This design was run with a modified .lib file in place of the original IHP SG13G2 PDK's. Gate delays, capacitances and power were changed (see the excerpt below), so these are not the results of the original IHP SG13G2. The PDK's .lef, .gds and wire RC files are unchanged.

<file path="src/rtl/mips_pkg.sv">
// mips_pkg: shared widths, issue entry layout and FSM states for the MIPS issue path
package mips_pkg;
  localparam int INSTR_W = 32;
  localparam int OREG_W = 20;
  typedef struct packed {
    logic [OREG_W-1:0]  oreg;
    logic [INSTR_W-1:0] instr;
  } issue_entry_t;
  typedef enum logic [1:0] {IDLE, ISSUE, WAIT} issue_state_t;
endpackage

</file>
<file path="src/rtl/mips_issue_queue_if.sv">
// mips_issue_queue_if: host stream and core handshake bundle of the issue queue
interface mips_issue_queue_if;
  logic                         host_valid;
  logic [mips_pkg::INSTR_W-1:0] host_instr;
  logic [mips_pkg::OREG_W-1:0]  host_oreg;
  logic                         host_ready;
  logic                         core_in_valid;
  logic [mips_pkg::INSTR_W-1:0] core_instr;
  logic [mips_pkg::OREG_W-1:0]  core_oreg;
  logic                         core_out_valid;
  logic                         core_fail;
  modport slave (
    input  host_valid, host_instr, host_oreg, core_out_valid, core_fail,
    output host_ready, core_in_valid, core_instr, core_oreg
  );
  modport master (
    output host_valid, host_instr, host_oreg, core_out_valid, core_fail,
    input  host_ready, core_in_valid, core_instr, core_oreg
  );
endinterface

</file>
<file path="src/rtl/mips_issue_fifo.sv">
// mips_issue_fifo: sync FIFO of issue entries; flush wins over push and pop
module mips_issue_fifo
  import mips_pkg::*;
#(
  parameter int DEPTH = 8,
  localparam int AW = $clog2(DEPTH)
) (
  input  logic         clk,
  input  logic         rst_n,
  input  logic         push,
  input  logic         pop,
  input  logic         flush,
  input  issue_entry_t din,
  output issue_entry_t dout,
  output logic [AW:0]  count,
  output logic         full,
  output logic         empty
);
  issue_entry_t mem [DEPTH];
  logic [AW-1:0] wr_ptr, rd_ptr;
  logic do_push, do_pop;
  assign full = count == (AW+1)'(DEPTH);
  assign empty = count == '0;
  assign do_push = push && !full;
  assign do_pop = pop && !empty;
  assign dout = mem[rd_ptr];
  always_ff @(posedge clk)
    if (do_push && !flush) mem[wr_ptr] <= din;
  always_ff @(posedge clk or negedge rst_n)
    if (!rst_n) begin
      wr_ptr <= '0;
      rd_ptr <= '0;
      count <= '0;
    end else if (flush) begin
      wr_ptr <= '0;
      rd_ptr <= '0;
      count <= '0;
    end else begin
      wr_ptr <= wr_ptr + AW'(do_push);
      rd_ptr <= rd_ptr + AW'(do_pop);
      count <= count + (AW+1)'(do_push) - (AW+1)'(do_pop);
    end
endmodule

</file>
<file path="src/rtl/mips_issue_queue.sv">
// mips_issue_queue: buffers host instructions and issues them one at a time to the MIPS core,
// with saturating issue/fail statistics and a watchdog on unresponsive completions
module mips_issue_queue
  import mips_pkg::*;
#(
  parameter int DEPTH = 8,
  parameter int TIMEOUT = 64,
  parameter int CNT_W = 16,
  localparam int AW = $clog2(DEPTH),
  localparam int WD_W = $clog2(TIMEOUT)
) (
  input  logic             clk,
  input  logic             rst_n,
  input  logic             flush,
  mips_issue_queue_if.slave io,
  output logic             busy,
  output logic [CNT_W-1:0] issue_cnt,
  output logic [CNT_W-1:0] fail_cnt,
  output logic             err_timeout
);
  issue_state_t state;
  issue_entry_t din, head;
  logic [AW:0] fifo_cnt;
  logic [WD_W-1:0] wd;
  logic full, empty, pop;
  assign din = '{oreg: io.host_oreg, instr: io.host_instr};
  assign io.host_ready = !full;
  assign pop = state == IDLE && !empty && !flush;
  assign busy = state != IDLE;
  mips_issue_fifo #(.DEPTH(DEPTH)) u_fifo (
    .clk(clk),
    .rst_n(rst_n),
    .push(io.host_valid),
    .pop(pop),
    .flush(flush),
    .din(din),
    .dout(head),
    .count(fifo_cnt),
    .full(full),
    .empty(empty)
  );
  assert property (@(posedge clk) disable iff (!rst_n) fifo_cnt <= (AW+1)'(DEPTH));
  always_ff @(posedge clk or negedge rst_n)
    if (!rst_n) begin
      state <= IDLE;
      wd <= '0;
      io.core_in_valid <= 1'b0;
      io.core_instr <= '0;
      io.core_oreg <= '0;
      issue_cnt <= '0;
      fail_cnt <= '0;
      err_timeout <= 1'b0;
    end else
      case (state)
        IDLE:
          if (pop) begin
            io.core_instr <= head.instr;
            io.core_oreg <= head.oreg;
            io.core_in_valid <= 1'b1;
            state <= ISSUE;
          end
        ISSUE: begin
          io.core_in_valid <= 1'b0;
          issue_cnt <= issue_cnt + CNT_W'(issue_cnt != '1);
          wd <= '0;
          state <= WAIT;
        end
        WAIT:
          if (io.core_out_valid) begin
            fail_cnt <= fail_cnt + CNT_W'(io.core_fail && fail_cnt != '1);
            state <= IDLE;
          end else if (wd == WD_W'(TIMEOUT - 1)) begin
            err_timeout <= 1'b1;
            state <= IDLE;
          end else
            wd <= wd + 1'b1;
        default: state <= IDLE;
      endcase
endmodule

</file>
<file path="src/flat_wrapper.sv">
// flat-port wrapper written by rule: the top's interface ports become plain ports
module mips_issue_queue_flat import mips_pkg::*;
#(
  parameter int DEPTH = 8,
  parameter int TIMEOUT = 64,
  parameter int CNT_W = 16,
  localparam int AW = $clog2(DEPTH),
  localparam int WD_W = $clog2(TIMEOUT)
)
  (clk, rst_n, flush, busy, issue_cnt, fail_cnt, err_timeout, io_host_valid, io_host_instr, io_host_oreg, io_core_out_valid, io_core_fail, io_host_ready, io_core_in_valid, io_core_instr, io_core_oreg);
  mips_issue_queue_if io_i ();
  input  logic clk;
  input  logic rst_n;
  input  logic flush;
  output logic busy;
  output logic [CNT_W-1:0] issue_cnt;
  output logic [CNT_W-1:0] fail_cnt;
  output logic err_timeout;
  input wire logic [$bits(io_i.host_valid)-1:0] io_host_valid;
  input wire logic [$bits(io_i.host_instr)-1:0] io_host_instr;
  input wire logic [$bits(io_i.host_oreg)-1:0] io_host_oreg;
  input wire logic [$bits(io_i.core_out_valid)-1:0] io_core_out_valid;
  input wire logic [$bits(io_i.core_fail)-1:0] io_core_fail;
  output wire logic [$bits(io_i.host_ready)-1:0] io_host_ready;
  output wire logic [$bits(io_i.core_in_valid)-1:0] io_core_in_valid;
  output wire logic [$bits(io_i.core_instr)-1:0] io_core_instr;
  output wire logic [$bits(io_i.core_oreg)-1:0] io_core_oreg;
  assign io_i.host_valid = io_host_valid;
  assign io_i.host_instr = io_host_instr;
  assign io_i.host_oreg = io_host_oreg;
  assign io_i.core_out_valid = io_core_out_valid;
  assign io_i.core_fail = io_core_fail;
  assign io_host_ready = io_i.host_ready;
  assign io_core_in_valid = io_i.core_in_valid;
  assign io_core_instr = io_i.core_instr;
  assign io_core_oreg = io_i.core_oreg;
  mips_issue_queue #(.DEPTH(DEPTH), .TIMEOUT(TIMEOUT), .CNT_W(CNT_W)) u_core (.clk(clk), .rst_n(rst_n), .flush(flush), .io(io_i), .busy(busy), .issue_cnt(issue_cnt), .fail_cnt(fail_cnt), .err_timeout(err_timeout));
endmodule
</file>
<file path="config.mk">
export PLATFORM = ihp-sg13g2
export DESIGN_NAME = mips_issue_queue_flat
export DESIGN_NICKNAME = d
export VERILOG_FILES = /design/src/rtl/mips_pkg.sv /design/src/rtl/mips_issue_queue_if.sv /design/src/rtl/mips_issue_fifo.sv /design/src/rtl/mips_issue_queue.sv /design/src/flat_wrapper.sv
export SDC_FILE = /design/constraint.sdc
export NUM_CORES = 1
export LEC_CHECK = 0
export BUFFER_PORTS_ARGS = -buffer_cell sg13g2_buf_4
export CORE_MARGIN = 24
export CORE_UTILIZATION = 46
export CTS_CLUSTER_DIAMETER = 120
export DETAILED_ROUTE_END_ITERATION = 6
export HOLD_SLACK_MARGIN = 0.03
export LIB_FILES = /design/modified/sg13g2_stdcell_typ_1p20V_25C.lib
export PLACE_DENSITY = 0.65
export SETUP_SLACK_MARGIN = 0.15
export SYNTH_ARGS = -nofsm -noshare
export SYNTH_HDL_FRONTEND = slang
export SYNTH_SLANG_ARGS = --single-unit
</file>
<file path="constraint.sdc">
create_clock -name clk -period 2.1 [get_ports clk]
set_clock_uncertainty 0.1 [all_clocks]
set_input_delay 0.21 -clock clk [delete_from_list [all_inputs] [get_ports clk]]
set_output_delay 0.21 -clock clk [all_outputs]
set_load 0.05 [all_outputs]
</file>
<file path="ihp-sg13g2_excerpts/config.mk">
# Some lines of ihp-sg13g2/config.mk
# The design's config.mk overrides what is set with ?=.
export DONT_USE_CELLS += \
sg13g2_lgcp_1 \
sg13g2_sighold \
sg13g2_slgcp_1 \
sg13g2_dfrbp_2
export IO_PLACER_V ?= Metal2
export IO_PLACER_H ?= Metal3
export MIN_ROUTING_LAYER    ?= Metal2
export MAX_ROUTING_LAYER    ?= Metal5
</file>
<file path="ihp-sg13g2_excerpts/tech.lef">
# Some lines of ihp-sg13g2/lef/sg13g2_tech.lef
LAYER Metal2
  TYPE ROUTING ;
  DIRECTION VERTICAL ;
  PITCH 0.48 ;
  WIDTH 0.20 ;
END Metal2
LAYER Metal3
  TYPE ROUTING ;
  DIRECTION HORIZONTAL ;
  PITCH 0.42 ;
  WIDTH 0.20 ;
END Metal3
LAYER Metal4
  TYPE ROUTING ;
  DIRECTION VERTICAL ;
  PITCH 0.48 ;
  WIDTH 0.20 ;
END Metal4
LAYER Metal5
  TYPE ROUTING ;
  DIRECTION HORIZONTAL ;
  PITCH 0.42 ;
  WIDTH 0.20 ;
END Metal5
# Some lines of ihp-sg13g2/lef/sg13g2_stdcell.lef
SITE CoreSite
  CLASS CORE ;
  SIZE 0.48 BY 3.78 ;
END CoreSite
</file>
<file path="ihp-sg13g2_excerpts/setRC.tcl">
# Some lines of ihp-sg13g2/setRC.tcl
# kohm/um and pF/um, for estimates until the routed wires are extracted.
set_layer_rc -layer Metal2 -resistance 2.53519E-03 -capacitance 1.69121E-04
set_layer_rc -layer Metal3 -resistance 1.54329E-03 -capacitance 1.82832E-04
set_layer_rc -layer Metal4 -resistance 6.31424E-04 -capacitance 1.66454E-04
set_layer_rc -layer Metal5 -resistance 6.84051E-04 -capacitance 8.57431E-05
set_wire_rc -signal -resistance 2.07259E-03 -capacitance 1.73072E-04
set_wire_rc -clock -resistance 2.48603E-03 -capacitance 1.44812E-04
</file>
<file path="ihp-sg13g2_excerpts/modified/cells.lib">
/* modified .lib (not the original values) */
/* An excerpt, not the whole library; the values are the modified ones that the flow read. It holds,
   for a selection of cell families, the type with the most instances after synthesis of run 1. Some
   cells of the worst setup path after layout of run 1 are included. Delay tables are given for some
   arcs of that path, cut to the rows and columns near its slews and loads. Of an arc's conditions,
   only those that set its delay on the path are kept. The other tables are samples, cut to their
   first index points. Everything else is left out. */
/* /design/modified/sg13g2_stdcell_typ_1p20V_25C.lib (modified) */
library (sg13g2_stdcell_typ_1p20V_25C) {
  delay_model : table_lookup;
  capacitive_load_unit (1,pf);
  leakage_power_unit : "1pW";
  time_unit : "1ns";
  voltage_unit : "1V";
  nom_voltage : 1.2;
  power_lut_template (POWER_7x7ds1) {
    variable_1 : input_transition_time;
    variable_2 : total_output_net_capacitance;
  }
  lu_table_template (TIMING_DELAY_7x7ds1) {
    variable_1 : input_net_transition;
    variable_2 : total_output_net_capacitance;
  }
  power_lut_template (passive_POWER_7x1ds1) {
    variable_1 : input_transition_time;
  }
  cell (sg13g2_a21o_1) {
    area : 12.7008;
    pin (X) {
      direction : "output";
      function : "((A1*A2)+B1)";
      max_capacitance : 0.3;
      timing () {
        related_pin : "B1";
        timing_sense : positive_unate;
        timing_type : combinational;
        when : "(A1 * !A2)";
        cell_fall (TIMING_DELAY_7x7ds1) {
          index_1 ("0.0186, 0.0966, 0.174");
          index_2 ("0.001, 0.0234, 0.039");
          values ( \
            "0.0603939, 0.103685, 0.12777", \
            "0.0821085, 0.125648, 0.149947", \
            "0.0979259, 0.142484, 0.166911" \
          );
        }
      }
    }
    pin (A1) {
      direction : "input";
      capacitance : 0.00339697;
    }
    pin (A2) {
      direction : "input";
      capacitance : 0.00350918;
    }
    pin (B1) {
      direction : "input";
      capacitance : 0.00328954;
    }
  }
  cell (sg13g2_a21oi_1) {
    area : 9.072;
    cell_leakage_power : 133.938;
    pin (Y) {
      direction : "output";
      function : "!((A1*A2)+B1)";
      max_capacitance : 0.3;
      internal_power () {
        related_pin : "B1";
        rise_power (POWER_7x7ds1) {
          index_1 ("0.0186, 0.0966");
          index_2 ("0.001, 0.0234");
          values ( \
            "0.00310874, 0.003729", \
            "0.00302634, 0.00338401" \
          );
        }
      }
    }
    pin (A1) {
      direction : "input";
      capacitance : 0.0037674;
    }
    pin (A2) {
      direction : "input";
      capacitance : 0.00381186;
    }
    pin (B1) {
      direction : "input";
      capacitance : 0.00359786;
    }
  }
  cell (sg13g2_and2_1) {
    area : 9.072;
    cell_leakage_power : 213.296;
    pin (X) {
      direction : "output";
      function : "(A*B)";
      max_capacitance : 0.3;
      timing () {
        related_pin : "A";
        timing_sense : positive_unate;
        timing_type : combinational;
        cell_rise (TIMING_DELAY_7x7ds1) {
          index_1 ("0.0186, 0.0966");
          index_2 ("0.001, 0.0234");
          values ( \
            "0.0590048, 0.120223", \
            "0.0876536, 0.149738" \
          );
        }
      }
    }
    pin (A) {
      direction : "input";
      capacitance : 0.00292394;
    }
    pin (B) {
      direction : "input";
      capacitance : 0.00291654;
    }
  }
  cell (sg13g2_buf_1) {
    area : 7.2576;
    cell_leakage_power : 122.452;
    pin (X) {
      direction : "output";
      function : "A";
      max_capacitance : 0.3;
      timing () {
        related_pin : "A";
        timing_sense : positive_unate;
        timing_type : combinational;
        cell_fall (TIMING_DELAY_7x7ds1) {
          index_1 ("0.0186, 0.0966, 0.174");
          index_2 ("0.039, 0.0648");
          values ( \
            "0.127069, 0.17815", \
            "0.157606, 0.208727", \
            "0.176685, 0.227942" \
          );
        }
      }
    }
    pin (A) {
      direction : "input";
      capacitance : 0.00187861;
    }
  }
  cell (sg13g2_dfrbpq_1) {
    area : 48.9888;
    cell_leakage_power : 719.828;
    pin (Q) {
      direction : "output";
      function : "IQ";
      max_capacitance : 0.3;
      timing () {
        related_pin : "CLK";
        timing_sense : non_unate;
        timing_type : rising_edge;
        cell_rise (TIMING_DELAY_7x7ds1) {
          index_1 ("0.0186, 0.0966");
          index_2 ("0.001, 0.0234, 0.039");
          values ( \
            "0.17038, 0.241496, 0.28871", \
            "0.211332, 0.283075, 0.330416" \
          );
        }
      }
    }
    pin (CLK) {
      direction : "input";
      capacitance : 0.00224344;
      internal_power () {
        rise_power (passive_POWER_7x1ds1) {
          index_1 ("0.0186, 0.0966, 0.174");
          values ( \
            "0.0122619, 0.0118332, 0.0118625" \
          );
        }
      }
    }
    pin (D) {
      direction : "input";
      capacitance : 0.00114989;
    }
    pin (RESET_B) {
      direction : "input";
      capacitance : 0.00412019;
    }
    ff (IQ,IQN) {
      clear : "RESET_B'";
      clocked_on : "CLK";
      next_state : "D";
    }
  }
  cell (sg13g2_dlygate4sd3_1) {
    area : 16.3296;
    pin (X) {
      direction : "output";
      function : "A";
      max_capacitance : 0.3;
      timing () {
        related_pin : "A";
        timing_sense : positive_unate;
        timing_type : combinational;
        cell_rise (TIMING_DELAY_7x7ds1) {
          index_1 ("0.0186, 0.0966");
          index_2 ("0.001, 0.0234, 0.039");
          values ( \
            "0.307095, 0.37643, 0.41634", \
            "0.343245, 0.412614, 0.452452" \
          );
        }
      }
    }
    pin (A) {
      direction : "input";
      capacitance : 0.00124645;
    }
  }
  cell (sg13g2_inv_1) {
    area : 5.4432;
    cell_leakage_power : 146.797;
    pin (Y) {
      direction : "output";
      function : "!(A)";
      max_capacitance : 0.3;
      timing () {
        related_pin : "A";
        timing_sense : negative_unate;
        timing_type : combinational;
        cell_fall (TIMING_DELAY_7x7ds1) {
          index_1 ("0.0186, 0.0966");
          index_2 ("0.001, 0.0234");
          values ( \
            "0.0155094, 0.0562756", \
            "0.0309537, 0.091923" \
          );
        }
      }
    }
    pin (A) {
      direction : "input";
      capacitance : 0.00275275;
    }
  }
  cell (sg13g2_mux2_1) {
    area : 18.144;
    cell_leakage_power : 438.483;
    pin (X) {
      direction : "output";
      function : "(!S*A0)+(S*A1)";
      max_capacitance : 0.3;
      timing () {
        related_pin : "S";
        timing_sense : negative_unate;
        timing_type : combinational;
        when : "(A0 * !A1)";
        cell_rise (TIMING_DELAY_7x7ds1) {
          index_1 ("0.0966, 0.174");
          index_2 ("0.001, 0.0234, 0.039");
          values ( \
            "0.175658, 0.257487, 0.309049", \
            "0.200096, 0.281894, 0.333363" \
          );
        }
      }
      internal_power () {
        related_pin : "S";
        rise_power (POWER_7x7ds1) {
          index_1 ("0.0186, 0.0966");
          index_2 ("0.001, 0.0234");
          values ( \
            "0.0127982, 0.0133349", \
            "0.0126695, 0.0131789" \
          );
        }
      }
    }
    pin (A0) {
      direction : "input";
      capacitance : 0.00239127;
    }
    pin (A1) {
      direction : "input";
      capacitance : 0.00248076;
    }
    pin (S) {
      direction : "input";
      capacitance : 0.00434327;
    }
  }
  cell (sg13g2_nand2_1) {
    area : 7.2576;
    cell_leakage_power : 104.807;
    pin (Y) {
      direction : "output";
      function : "!(A*B)";
      max_capacitance : 0.3;
    }
    pin (A) {
      direction : "input";
      capacitance : 0.00360741;
    }
    pin (B) {
      direction : "input";
      capacitance : 0.00372265;
    }
  }
  cell (sg13g2_nand3b_1) {
    area : 12.7008;
    pin (Y) {
      direction : "output";
      function : "!(!A_N*B*C)";
      max_capacitance : 0.3;
      timing () {
        related_pin : "B";
        timing_sense : negative_unate;
        timing_type : combinational;
        cell_fall (TIMING_DELAY_7x7ds1) {
          index_1 ("0.0966, 0.174");
          index_2 ("0.039, 0.0648");
          values ( \
            "0.252584, 0.374602", \
            "0.27852, 0.400986" \
          );
        }
      }
    }
    pin (A_N) {
      direction : "input";
      capacitance : 0.0027782;
    }
    pin (B) {
      direction : "input";
      capacitance : 0.00371636;
    }
    pin (C) {
      direction : "input";
      capacitance : 0.0037373;
    }
  }
  cell (sg13g2_nor2_1) {
    area : 7.2576;
    cell_leakage_power : 91.2159;
    pin (Y) {
      direction : "output";
      function : "!(A+B)";
      max_capacitance : 0.3;
    }
    pin (A) {
      direction : "input";
      capacitance : 0.00349678;
    }
    pin (B) {
      direction : "input";
      capacitance : 0.00335692;
    }
  }
  cell (sg13g2_nor2_2) {
    area : 10.8864;
    pin (Y) {
      direction : "output";
      function : "!(A+B)";
      max_capacitance : 0.3;
      timing () {
        related_pin : "B";
        timing_sense : negative_unate;
        timing_type : combinational;
        cell_rise (TIMING_DELAY_7x7ds1) {
          index_1 ("0.0186, 0.0966, 0.174");
          index_2 ("0.001, 0.0234, 0.039");
          values ( \
            "0.0229851, 0.0734947, 0.107281", \
            "0.0381728, 0.0985991, 0.133144", \
            "0.045988, 0.119594, 0.157194" \
          );
        }
      }
    }
    pin (A) {
      direction : "input";
      capacitance : 0.00667382;
    }
    pin (B) {
      direction : "input";
      capacitance : 0.00644497;
    }
  }
  cell (sg13g2_o21ai_1) {
    area : 9.072;
    cell_leakage_power : 162.099;
    pin (Y) {
      direction : "output";
      function : "!((A1+A2)*B1)";
      max_capacitance : 0.3;
      timing () {
        related_pin : "A1";
        timing_sense : negative_unate;
        timing_type : combinational;
        cell_rise (TIMING_DELAY_7x7ds1) {
          index_1 ("0.0186, 0.0966, 0.174");
          index_2 ("0.001, 0.0234, 0.039");
          values ( \
            "0.0414417, 0.138649, 0.20521", \
            "0.0591159, 0.15874, 0.225477", \
            "0.0706081, 0.175934, 0.242915" \
          );
        }
      }
    }
    pin (A1) {
      direction : "input";
      capacitance : 0.0030344;
    }
    pin (A2) {
      direction : "input";
      capacitance : 0.00300654;
    }
    pin (B1) {
      direction : "input";
      capacitance : 0.00288867;
    }
  }
  cell (sg13g2_or2_1) {
    area : 9.072;
    cell_leakage_power : 133.278;
    pin (X) {
      direction : "output";
      function : "(A+B)";
      max_capacitance : 0.3;
      timing () {
        related_pin : "A";
        timing_sense : positive_unate;
        timing_type : combinational;
        cell_rise (TIMING_DELAY_7x7ds1) {
          index_1 ("0.0186, 0.0966, 0.174");
          index_2 ("0.001, 0.0234");
          values ( \
            "0.055803, 0.121118", \
            "0.0925951, 0.158428", \
            "0.116322, 0.183015" \
          );
        }
      }
    }
    pin (A) {
      direction : "input";
      capacitance : 0.00274031;
    }
    pin (B) {
      direction : "input";
      capacitance : 0.0025498;
    }
  }
  cell (sg13g2_tiehi) {
    area : 7.2576;
    cell_leakage_power : 87.0991;
    pin (L_HI) {
      direction : "output";
      function : "1";
    }
  }
  cell (sg13g2_xnor2_1) {
    area : 14.5152;
    cell_leakage_power : 311.627;
    pin (Y) {
      direction : "output";
      function : "!(A^B)";
      max_capacitance : 0.3;
      timing () {
        related_pin : "A";
        timing_sense : non_unate;
        timing_type : combinational;
        cell_rise (TIMING_DELAY_7x7ds1) {
          index_1 ("0.0186, 0.0966, 0.174");
          index_2 ("0.001, 0.0234");
          values ( \
            "0.0582038, 0.199464", \
            "0.0876734, 0.233884", \
            "0.105981, 0.263613" \
          );
        }
      }
    }
    pin (A) {
      direction : "input";
      capacitance : 0.00573423;
    }
    pin (B) {
      direction : "input";
      capacitance : 0.00519008;
    }
  }
}
</file>
The following results are with the modified .lib, not the original.
Cells and area after synthesis of run 1, for the excerpt's cell types
instances and area
  library cell                   count  total area (sq um)
  dfrbpq_1                       520    25474.2
  mux2_1                         419    7602.3
  a21oi_1                        126    1143.1
  buf_1                          86     624.2
  nor2_1                         77     558.8
  nand2_1                        23     166.9
  xnor2_1                        12     174.2
  and2_1                         9      81.6
  inv_1                          9      49.0
  nand3b_1                       7      88.9
  a21o_1                         6      76.2
  o21ai_1                        6      54.4
  or2_1                          2      18.1
  nor2_2                         1      10.9
  tiehi                          1      7.3
  types not in the excerpt (22)  338    6990.9
  total                          1642   43121.0

Worst setup path after layout of run 1, arc by arc
Extracted parasitics: loads include the wires, and delays are computed at the effective capacitance, not at the whole load.

launch
  kind = input -> register
  input arrival = 0.2100 ns

arcs
  library cell   pins     edges         wire delay to the input (ns)  slew at the input (ns)  load (pF)  cell delay (ns)  output arrival (ns)
  dlygate4sd3_1  A -> X   rise -> rise  0.0000                        0.0001                  0.0049     0.3106           0.5206
  buf_4          A -> X   rise -> rise  0.0000                        0.0366                  0.0382     0.0981           0.6188
  inv_1          A -> Y   rise -> fall  0.0014                        0.0475                  0.0140     0.0492           0.6694
  a21o_1         B1 -> X  fall -> fall  0.0002                        0.0419                  0.0203     0.1041           0.7736
  nor2_2         B -> Y   fall -> rise  0.0003                        0.0532                  0.0320     0.1031           0.8771
  nand3b_1       B -> Y   rise -> fall  0.0004                        0.1085                  0.0536     0.3247           1.2022
  buf_2          A -> X   fall -> fall  0.0008                        0.3592                  0.0684     0.2252           1.4282
  buf_1          A -> X   fall -> fall  0.0010                        0.1045                  0.0485     0.1774           1.6066
  mux2_1         S -> X   fall -> rise  0.0011                        0.1378                  0.0027     0.1950           1.8028

end of the path
  arrival = 1.8028 ns
  required time = 2.1432 ns
  slack = 0.3404 ns

The following results are with the modified .lib, not the original.
==> results of run 1 <==
-- metal layers --
metal,vias up,GRT usage
Metal5,-,0
Metal4,0,0
Metal3,61,0.144
Metal2,6213,0.168
Metal1,7335,-
-- critical path, cell delays in order --
cell	delay, ns
dlygate4sd3_1	0.31
buf_4	0.10
inv_1	0.05
a21o_1	0.10
nor2_2	0.10
nand3b_1	0.32
buf_2	0.23
buf_1	0.18
mux2_1	0.20
-- path summary, 6_finish.rpt --
path | startpoint | to | slack (ns) | depth (start not counted)
worst max-delay path | io_host_valid | u_core.u_fifo.mem[3][36] | 0.34 | 9
worst min-delay path | io_host_instr[0] | u_core.u_fifo.mem[2][0] | 0.07 | 2
worst max register to register | u_core.u_fifo.count[2] | u_core.u_fifo.mem[3][36] | 0.37 | 7
worst min register to register | u_core.err_timeout | u_core.err_timeout | 0.18 | 1
max in group asynchronous | rst_n | u_core.io.core_instr[2] | 1.19 | 4
min in group asynchronous | rst_n | u_core.io.core_instr[22] | 0.09 | 1
-- sequential cells by signal, summed over array words and instances (netlist names) --
| register | count |
|---|---|
| u_core.err_timeout | 1 |
| u_core.issue_cnt | 16 |
| u_core.fail_cnt | 16 |
| u_core.u_fifo.rd_ptr | 3 |
| u_core.u_fifo.wr_ptr | 3 |
| u_core.u_fifo.count | 4 |
| u_core.io.core_in_valid | 1 |
| u_core.wd | 6 |
| u_core.u_fifo.mem | 416 |
| u_core.state | 2 |
| u_core.io.core_oreg | 20 |
| u_core.io.core_instr | 32 |
-- through the flow --
stage / setup slack, ns / power [W] / cell area (µm²) / instances
after floorplan: 0.654 / 0.0223 / 46100 / 2057
after global placement: 0.349 / 0.0237 / 47300 / 2185
after detailed placement: 0.341 / 0.0238 / 47300 / 2185
after CTS: 0.323 / 0.0339 / 52400 / 2325
after global routing: 0.237 / 0.0347 / 52500 / 2330
final: 0.340 / 0.0337 / 52500 / 2330
-- final cells by class --
type	instances	area share
clock buffers	97	0.0838
flip-flops and latches	520	0.485
multi-input cells	920	0.292
repair buffers	368	0.0806
inverters	9	0.000933
tie cells	416	0.0575
-- logic make-up after synthesis --
group,after synthesis
compound gates,145
simple gates,231
flops,520
buf+inv,201
xor+xnor,21
other cells,1
mux,523
-- power by group through the flow --
stage	sequential (W)	combinational [W]	clock [W]
3_3_place_gp	0.0185	0.00521	0
5_1_grt	0.0186	0.00566	0.0104
4_1_cts	0.0185	0.00535	0.0101
3_5_place_dp	0.0186	0.00525	0
6_report	0.0185	0.00528	0.00998
2_1_floorplan	0.0192	0.00313	0
-- layout by cell type (no fill, tap or decap) --
master         Yosys  final
a21oi_1          126    126
nand2_1           23     23
a21o_1             6      6
xnor2_1           12     12
nor3_1             1      1
inv_1              9      9
nor3_2             3      3
dfrbpq_1         520    520
and4_2             1      1
nor2b_1           63     63
or2_1              2      2
nor4_2             1      1
a21oi_2            1      1
mux2_1           419    419
nor2_1            77     77
dlygate4sd3_1      0     48
o21ai_1            6      6
nand2b_2           1      1
xor2_1             9      9
and3_2             1      1
nand3_1           13     13
buf_2             34     39
nor2_2             1      1
buf_4             41    145
or3_1              1      1
nand4_1            8      8
and4_1             5      5
and2_1             9      9
and3_1             7      7
nand3b_1           7      7
a221oi_1           6      6
mux4_1           104    104
nor4_1             1      1
nand2b_1           6      6
buf_1             86    136
buf_16             1     97
tiehi              1    416
==> summary.md, run 1 <==
| Metric | Value |
|---|---|
| Sequential fraction of the synthesis area | `0.591` |
| Core Region | `92500 µm²` |
| # fillers | `4509` |
| Vias in the first global route | `15700` |
| Logic pwr share | `0.157` |
| Maxcap violations | `0` |
| Worst Setup Start Kind | `primary input` |
| Metal2 WL | `36400 µm` |
| LEAKAGE | `4290 nW` |
| Via density per instance | `5.84` |
| Rows | `80` |
| Metal4 WL | `202 µm` |
| # Post-CTS Setup Buffers | `0` |
| ANT cells | `0` |
| Power Internal | `0.0280 W` |
| Mux share of post-synthesis cell area | `0.268` |
| Critical Path RT | `2.14 ns` |
| TritonCTS clock tree | `built` |
| Fin crit share | `0.838` |
| Via count | `13600` |
| Clock buffer count from CTS | `82` |
| Post-Route Utilization | `0.568` |
| Die area | `125000 µm²` |
| Die X | `354 µm` |
| Commonest cells post-synth | `dfrbpq_1 (520), mux2_1 (419), a21oi_1 (126), mux4_1 (104), buf_1 (86)` |
| Area fraction in compound gates after synthesis | `0.0319` |
| WHS | `0.0711 ns` |
| RSZ-0062 raised after global routing | `false` |
| Number of synthesis warnings | `1` |
| Area Growth Syn to Fin | `21.7%` |
| Outcome | `finished with violations` |
| Top cells by area, synth | `dfrbpq_1 (59%), mux2_1 (18%), mux4_1 (9.2%)` |
| DIE HEIGHT | `354 µm` |
| XOR/XNOR Fraction of Synth Area | `0.00707` |
| Area taken by multi-input logic gates | `15300 µm²` |
| Clock Tree Root | `buf_16` |
| Total iterations of the first detailed-routing run | `4` |
| Slew Limit Fails | `0` |
| Count leader, synth | `dfrbpq_1` |
| GRT Overall Usage | `0.0776` |
| Combinational family with the most area after synthesis | `multiplexers` |
| PortBufs | `145` |
| # hold bufs at CTS | `43` |
| Maximum VDD drop | `0.0132 V` |
| First-pass GRT wire length | `114000 µm` |
| Top FF cell, synth | `dfrbpq_1` |
| Post-DRT Antenna Nets | `0` |
| Post-Syn Area per Cell | `26.3 µm²` |
| Dpl hpwl | `54300 µm` |
| Share of cells above drive strength 1 | `0.124` |
| Hold Crit Class | `in2reg` |
| Layout Nets | `2375` |
| Top Layer Used | `Metal4` |
| Worst Path Arrival | `1.80 ns` |
| Switch Pwr | `0.00569 W` |
| Post_cts resized | `0` |
| I/O pin count | `146` |
| Worst-margin pin slew | `0.469 ns` |
| Post-synth design cell area | `43100 µm²` |
| Pins over their fanout limit | `1` |
| Cell taking the most area after synthesis | `dfrbpq_1` |
| Power Dens Cells | `643 nW/µm²` |
| Number of antenna violations at the first check in global routing | `0` |
| Setup TNS | `0 ns` |
| Switching Fraction | `0.169` |
| Largest net degree at the start of global routing | `17` |
| # DRC | `0` |
| Clock tree sinks | `520` |
| Worst Path Max Fanout | `7` |
| Well Taps | `0` |
| Sequential cell area | `25500 µm²` |
| Final hold violation count | `0` |
| Starting DRT DRC Count | `492` |
| Distinct cells, synth | `37` |
| Synth top area share | `0.591` |
| Metal3 wire length | `37800 µm` |
| Synth Instances | `1642` |
| Tmin final | `1.76 ns` |
| Reg power frac | `0.548` |
| Critical path class | `in2reg` |
| CTS clock-pin slew for the worst setup and hold paths | `0.02 ns` |
| Total Wirelength | `74400 µm` |
| Power share of the clock group | `0.296` |
| Gpl congestion | `0.520` |
| Worst-Skew Late Latency | `0.28 ns` |
| Violations in the final reports | `fanout limit` |
| WL/cell | `31.9 µm` |
| Endpoints failing setup | `0` |
| Crit. End Element | `flop` |
| Fmax | `568 MHz` |
| Starting Density | `0.466` |
| H-tree depth | `4` |
| Worst slew margin | `0.813` |
| GR Overflow Total | `0` |
| Synth Register Bits | `520` |
| Clock buffer depth | `3` |
| Simple-gate share of the synthesized area | `0.0479` |
Power figures use the tool's default switching activity.
==> run 2, diff against run 1 <==
Settings changed: PLACE_DENSITY 0.65 to 0.68.
Clock period 2.1 ns to 1.6 ns, I/O delays scaled along.
The following results are with the modified .lib, not the original.
==> run 2 against run 1 <==
Compared with the run above:
- the run still ends with fanout limit unresolved
- cell area grew 1.3%
- clock-buffer cell count is the same
- first-iteration DRC count shrank 9.3%
- die area is the same
- register-to-register slack lost 0.19 ns
- combinational power grew 32%
- sequential share of layout area shrank 0.61 points
- global-route usage is essentially flat
- non-clock buffer count grew 54
- setup slack lost 0.21 ns
- cell count grew 2.3%
==> summary.md, run 2 (synthesized netlist as in run 1, its figures left out) <==
| Metric | Value |
|---|---|
| Outcome | `finished with violations` |
| Violations in the final reports | `fanout limit` |
| R2R depth | `8` |
| TritonCTS clock tree | `built` |
| Worst-Skew Late Latency | `0.27 ns` |
| Rows | `80` |
| Hold Crit Class | `in2reg` |
| Power Dens Cells | `834 nW/µm²` |
| ANT cells | `0` |
| Clock tree sinks | `520` |
| Crit. End Element | `flop` |
| Slew Limit Fails | `0` |
| Via count | `13800` |
| RSZ-0062 raised after global routing | `true` |
| Tmin final | `1.47 ns` |
| DIE HEIGHT | `354 µm` |
| Commonest non-fill, non-tap cell in the layout | `dfrbpq_1` |
| Endpoints failing setup | `0` |
| Placed Area | `47500 µm²` |
| Number of antenna violations at the first check in global routing | `0` |
| Design Area, Final | `53200 µm²` |
| Maxcap violations | `0` |
| Busiest grt layer | `Metal2` |
| First-pass GRT wire length | `115000 µm` |
| GR Layer Usage Metal3 | `0.141` |
| Clock buffer count from CTS | `82` |
| Clock Tree Root | `buf_16` |
| Worst slew margin | `0.894` |
| Worst Setup Start Kind | `primary input` |
| Share of cells above drive strength 1 | `0.148` |
| Critical path's most frequent cell | `buf_1` |
| Max FFs per register | `416` |
| Maximum VDD drop | `0.0127 V` |
| Final Instance Count excl. Fillers | `2384` |
| Die area | `125000 µm²` |
| Worst-margin pin slew | `0.267 ns` |
| Clock buffer depth | `3` |
| WL/cell | `31.5 µm` |
| Total iterations of the first detailed-routing run | `4` |
| Via density per instance | `5.81` |
| CTS clock-pin slew for the worst setup and hold paths | `0.02 ns` |
| CP max-delay cell | `dlygate4sd3_1` |
| Worst Path Arrival | `1.51 ns` |
| Pins over their fanout limit | `1` |
| GR Overflow Total | `0` |
| Final hold violation count | `0` |
| Largest net degree at the start of global routing | `17` |
| Reg with most FFs | `u_core.u_fifo.mem` |
| Fin crit share | `0.920` |
| Starting DRT DRC Count | `446` |
| Most frequent cells in the layout | `dfrbpq_1 (517), mux2_1 (419), tiehi (416)` |
| Die X | `354 µm` |
| Fmax | `679 MHz` |
| Post-DRT Antenna Nets | `0` |
| GRT Overall Usage | `0.0780` |
| Biggest regs | `u_core.u_fifo.mem (416), u_core.io.core_instr (32), u_core.io.core_oreg (20)` |
| Dpl hpwl | `55900 µm` |
| Setup TNS | `0 ns` |
| H-tree depth | `4` |
| Total Wirelength | `75200 µm` |
| Core Region | `92500 µm²` |
| I/O pin count | `146` |
| Hold Path Stages | `4` |
| Post-Route Utilization | `0.575` |
| CP Cell Sequence | `buf_4 -> dlygate4sd3_1 -> inv_1 -> a21o_1 -> nor2_2 -> buf_1 -> nand3b_1 -> buf_2 -> buf_1 -> mux2_1` |
| Placed Cells | `2212` |
| Starting Density | `0.466` |
| GR Metal4 Demand/Resource | `0` |
| Critical Path RT | `1.64 ns` |
| Vias in the first global route | `15500` |
| LEAKAGE | `4230 nW` |
| CP peak stage delay | `0.34 ns` |
| PortBufs | `145` |
| Area Growth Syn to Fin | `23.3%` |
| # DRC | `0` |
| Design Power | `0.0443 W` |
| Worst Path Max Fanout | `6` |
| GR Layer Usage Metal2 | `0.173` |
| Critical path class | `in2reg` |
| Gpl congestion | `0.526` |
| Layout Nets | `2429` |
| Well Taps | `0` |
[run 2: path summary, 6_finish.rpt]
kind	slack, ns	start	end
worst min-delay path	0.10	io_host_valid	u_core.u_fifo.count[2]
worst max-delay path	0.13	io_host_valid	u_core.u_fifo.mem[3][44]
min in group asynchronous	0.14	rst_n	u_core.io.core_instr[26]
worst max register to register	0.18	u_core.u_fifo.count[1]	u_core.u_fifo.mem[3][44]
worst min register to register	0.18	u_core.err_timeout	u_core.err_timeout
max in group asynchronous	0.87	rst_n	u_core.fail_cnt[10]
[run 2: critical path: cells and delay by family]
family | cells | cell delay, ns
multiplexers | 1 | 0.21
AO/OA/AOI/OAI | 1 | 0.10
AND/OR/NAND/NOR | 2 | 0.19
buffers and inverters | 6 | 0.86
[run 2: layout make-up]
| type | instances | area, µm² |
|---|---|---|
| clock buffers | 97 | 4400 |
| multi-input cells | 920 | 15300 |
| repair buffers | 422 | 4900 |
| inverters | 9 | 49.0 |
| flip-flops and latches | 520 | 25500 |
| tie cells | 416 | 3020 |
| fillers | 4479 | 39300 |
[run 2: where the power goes]
| group | total [W] | switching [W] | internal, W |
|---|---|---|---|
| clock | 0.0131 | 0.00357 | 0.00949 |
| sequential | 0.0243 | 0.000923 | 0.0233 |
| combinational | 0.00699 | 0.00299 | 0.00399 |
[run 2: repair_timing]
action,in CTS,in global routing
endpoints found under the hold margin,425,0
endpoints found under the setup margin,190,220
hold buffers,58,0
gates resized for setup,11,37
setup buffers,13,4
pin swaps,0,2
[run 2: metal layers]
layer   vias to the layer above  part of all wire  wire length [µm]
Metal1                     7441                 -                 -
Metal2                     6299              0.50             37700
Metal3                      104              0.49             37100
Metal4                        0            0.0051               380
Metal5                        -                 0                 0
[run 2: stage by stage]
stage               setup slack, ns  hold slack, ns
finish                        0.128           0.101
global route                 0.0893          0.0699
CTS                           0.161          0.0456
detailed placement           0.0188           0.177
global placement             0.0707           0.171
floorplan                     0.154           0.164
==> run 3, diff against run 2 <==
Settings changed: REMOVE_ABC_BUFFERS from default to 1.
The following results are with the modified .lib, not the original.
==> run 3 against run 2 <==
Compared with the run above:
- the run still ends with fanout limit unresolved
- power down 0.17%
- non-clock buffer count down 6
- die area unchanged
- sequential power about the same
- sequential share of layout area up 0.095 points
- cell area down 0.20%
- utilization down 0.12 points
- largest power group unchanged
- highest routed layer unchanged
==> summary.md, run 3 (synthesized netlist as in run 1, its figures left out) <==
| Metric | Value |
|---|---|
| Outcome | `finished with violations` |
| Violations in the final reports | `fanout limit` |
| H-tree depth | `4` |
| Core Region | `92500 µm²` |
| Critical Path RT | `1.63 ns` |
| Power share of the clock group | `0.294` |
| Worst Path Arrival | `1.42 ns` |
| Hold Crit Start | `io_host_valid` |
| CTS clock-pin slew for the worst setup and hold paths | `0.02 ns` |
| Slew Limit Fails | `0` |
| Dpl hpwl | `55500 µm` |
| Rows | `80` |
| Metal3 wire length | `37500 µm` |
| Die area | `125000 µm²` |
| Critical Path Start | `u_core.u_fifo.count[1]` |
| Number of antenna violations at the first check in global routing | `0` |
| TritonCTS clock tree | `built` |
| Tmin final | `1.39 ns` |
| Maxcap violations | `0` |
| Vias in the first global route | `15700` |
| Clock tree sinks | `520` |
| Die X | `354 µm` |
| Commonest non-fill, non-tap cell in the layout | `dfrbpq_1` |
| Total iterations of the first detailed-routing run | `4` |
| Reg with most FFs | `u_core.u_fifo.mem` |
| Power Dens Cells | `834 nW/µm²` |
| Largest net degree at the start of global routing | `17` |
| Starting DRT DRC Count | `492` |
| Worst-margin pin slew | `0.295 ns` |
| Total Wirelength | `74600 µm` |
| Hold Crit Class | `in2reg` |
| Switch Pwr | `0.00742 W` |
| # fillers | `4464` |
| Via density per instance | `5.82` |
| Crit. End Element | `flop` |
| Worst Setup Start Kind | `flop` |
| Share of cells above drive strength 1 | `0.141` |
| LEAKAGE | `4250 nW` |
| PortBufs | `145` |
| Reg power frac | `0.548` |
| Starting Density | `0.466` |
| CP Cell Sequence | `nor3_2 -> a21o_1 -> nor2_2 -> and3_2 -> buf_1 -> buf_2 -> mux2_1` |
| Maximum VDD drop | `0.00804 V` |
| Max FFs per register | `416` |
| Pins over their fanout limit | `1` |
| WL/cell | `31.4 µm` |
| Metal2 WL | `36700 µm` |
| RSZ-0062 raised after global routing | `false` |
| DIE HEIGHT | `354 µm` |
| Worst-Skew Late Latency | `0.27 ns` |
| Post-DRT Antenna Nets | `0` |
| Biggest regs | `u_core.u_fifo.mem (416), u_core.io.core_instr (32), u_core.io.core_oreg (20)` |
| Clock Tree Root | `buf_16` |
| First-pass GRT wire length | `115000 µm` |
| Clock buffer count from CTS | `82` |
| Reg-to-reg startpoint | `u_core.u_fifo.count[1]` |
| Logic pwr share | `0.158` |
| Worst Path Max Fanout | `7` |
| Endpoints failing setup | `0` |
| Gpl congestion | `0.520` |
| Layout Nets | `2423` |
| ANT cells | `0` |
| # DRC | `0` |
| Switching Fraction | `0.168` |
| Clock buffer depth | `3` |
| GR Overflow Total | `0` |
| CP peak stage delay | `0.23 ns` |
| Area Growth Syn to Fin | `23.0%` |
| Fmax | `720 MHz` |
| Via count | `13800` |
| Fin crit share | `0.868` |
| Final hold violation count | `0` |
| Metal4 WL | `291 µm` |
| Critical path class | `reg2reg` |
| Power Internal | `0.0368 W` |
| Well Taps | `0` |
| Setup TNS | `0 ns` |
| Worst slew margin | `0.882` |
| CP max-delay cell | `dfrbpq_2` |
| GRT Overall Usage | `0.0779` |
| I/O pin count | `146` |
| Post-Route Utilization | `0.574` |
| Most frequent cells in the layout | `dfrbpq_1 (518), mux2_1 (419), tiehi (416)` |
## run 3: cell types whose count changed in the layout (fill, tap and decap cells not counted), moves of 2 or more
cell / delta
nand2_2: +2
nand2_1: -2
buf_1: +9
buf_8: -2
buf_2: -12
## run 3: what timing repair did
action | 4_1_cts | 5_1_grt
endpoints found under the hold margin | 428 | 2
hold buffers | 56 | 1
cloned | 0 | 0
setup buffers | 3 | 6
gates resized for setup | 8 | 25
pin swaps | 0 | 1
setup endpoints to repair | 109 | 260
## run 3: layout make-up
cell class	instances	area [µm²]	area share
Inverter	9	49.0	0.000923
Timing Repair Buffer	416	4790	0.0903
Sequential cell	520	25500	0.480
Multi-Input combinational cell	920	15300	0.289
Clock buffer	97	4400	0.0829
Tie cell	416	3020	0.0569
## run 3: per-layer routing
layer,share of wire,GRT usage,vias up
Metal5,0,0,-
Metal4,0.0039,0,0
Metal3,0.50,0.143,57
Metal2,0.49,0.171,6349
Metal1,-,-,7428
## run 3: power by group through the flow
stage	registers (W)	clock network (W)	logic, W
after floorplan	0.0254	0	0.00399
after global placement	0.0243	0	0.00686
after detailed placement	0.0244	0	0.00693
after CTS	0.0243	0.0132	0.00708
after global routing	0.0245	0.0136	0.00750
final	0.0242	0.0130	0.00698
## run 3: worst paths after layout
check	endpoint	slack [ns]	cells past startpoint
worst min register to register	u_core.err_timeout	0.18	1
worst max register to register	u_core.u_fifo.mem[5][39]	0.21	7
worst max-delay path	u_core.u_fifo.mem[5][39]	0.21	7
worst min-delay path	u_core.u_fifo.count[1]	0.09	5
max in group asynchronous	u_core.io.core_oreg[5]	0.52	4
min in group asynchronous	u_core.io.core_instr[6]	0.39	2
## run 3: metrics by stage
step                cell area (µm²)  total power (W)  worst slack (ns)  hold WS [ns]  cells
global route                  53100           0.0456             0.138        0.0614   2378
global placement              47600           0.0312             0.121         0.171   2215
CTS                           52900           0.0445             0.112        0.0417   2371
finish                        53100           0.0442             0.211        0.0853   2378
detailed placement            47600           0.0313             0.107         0.183   2215
floorplan                     43900           0.0294             -1.82         0.108   1865
## run 3: worst max-delay path, delay by kind of cell, from the launching register on
family          cells  cell delay [ns]
compound gates      1             0.11
mux                 1             0.22
buf+inv             2             0.22
flops               1             0.23
simple gates        3             0.36
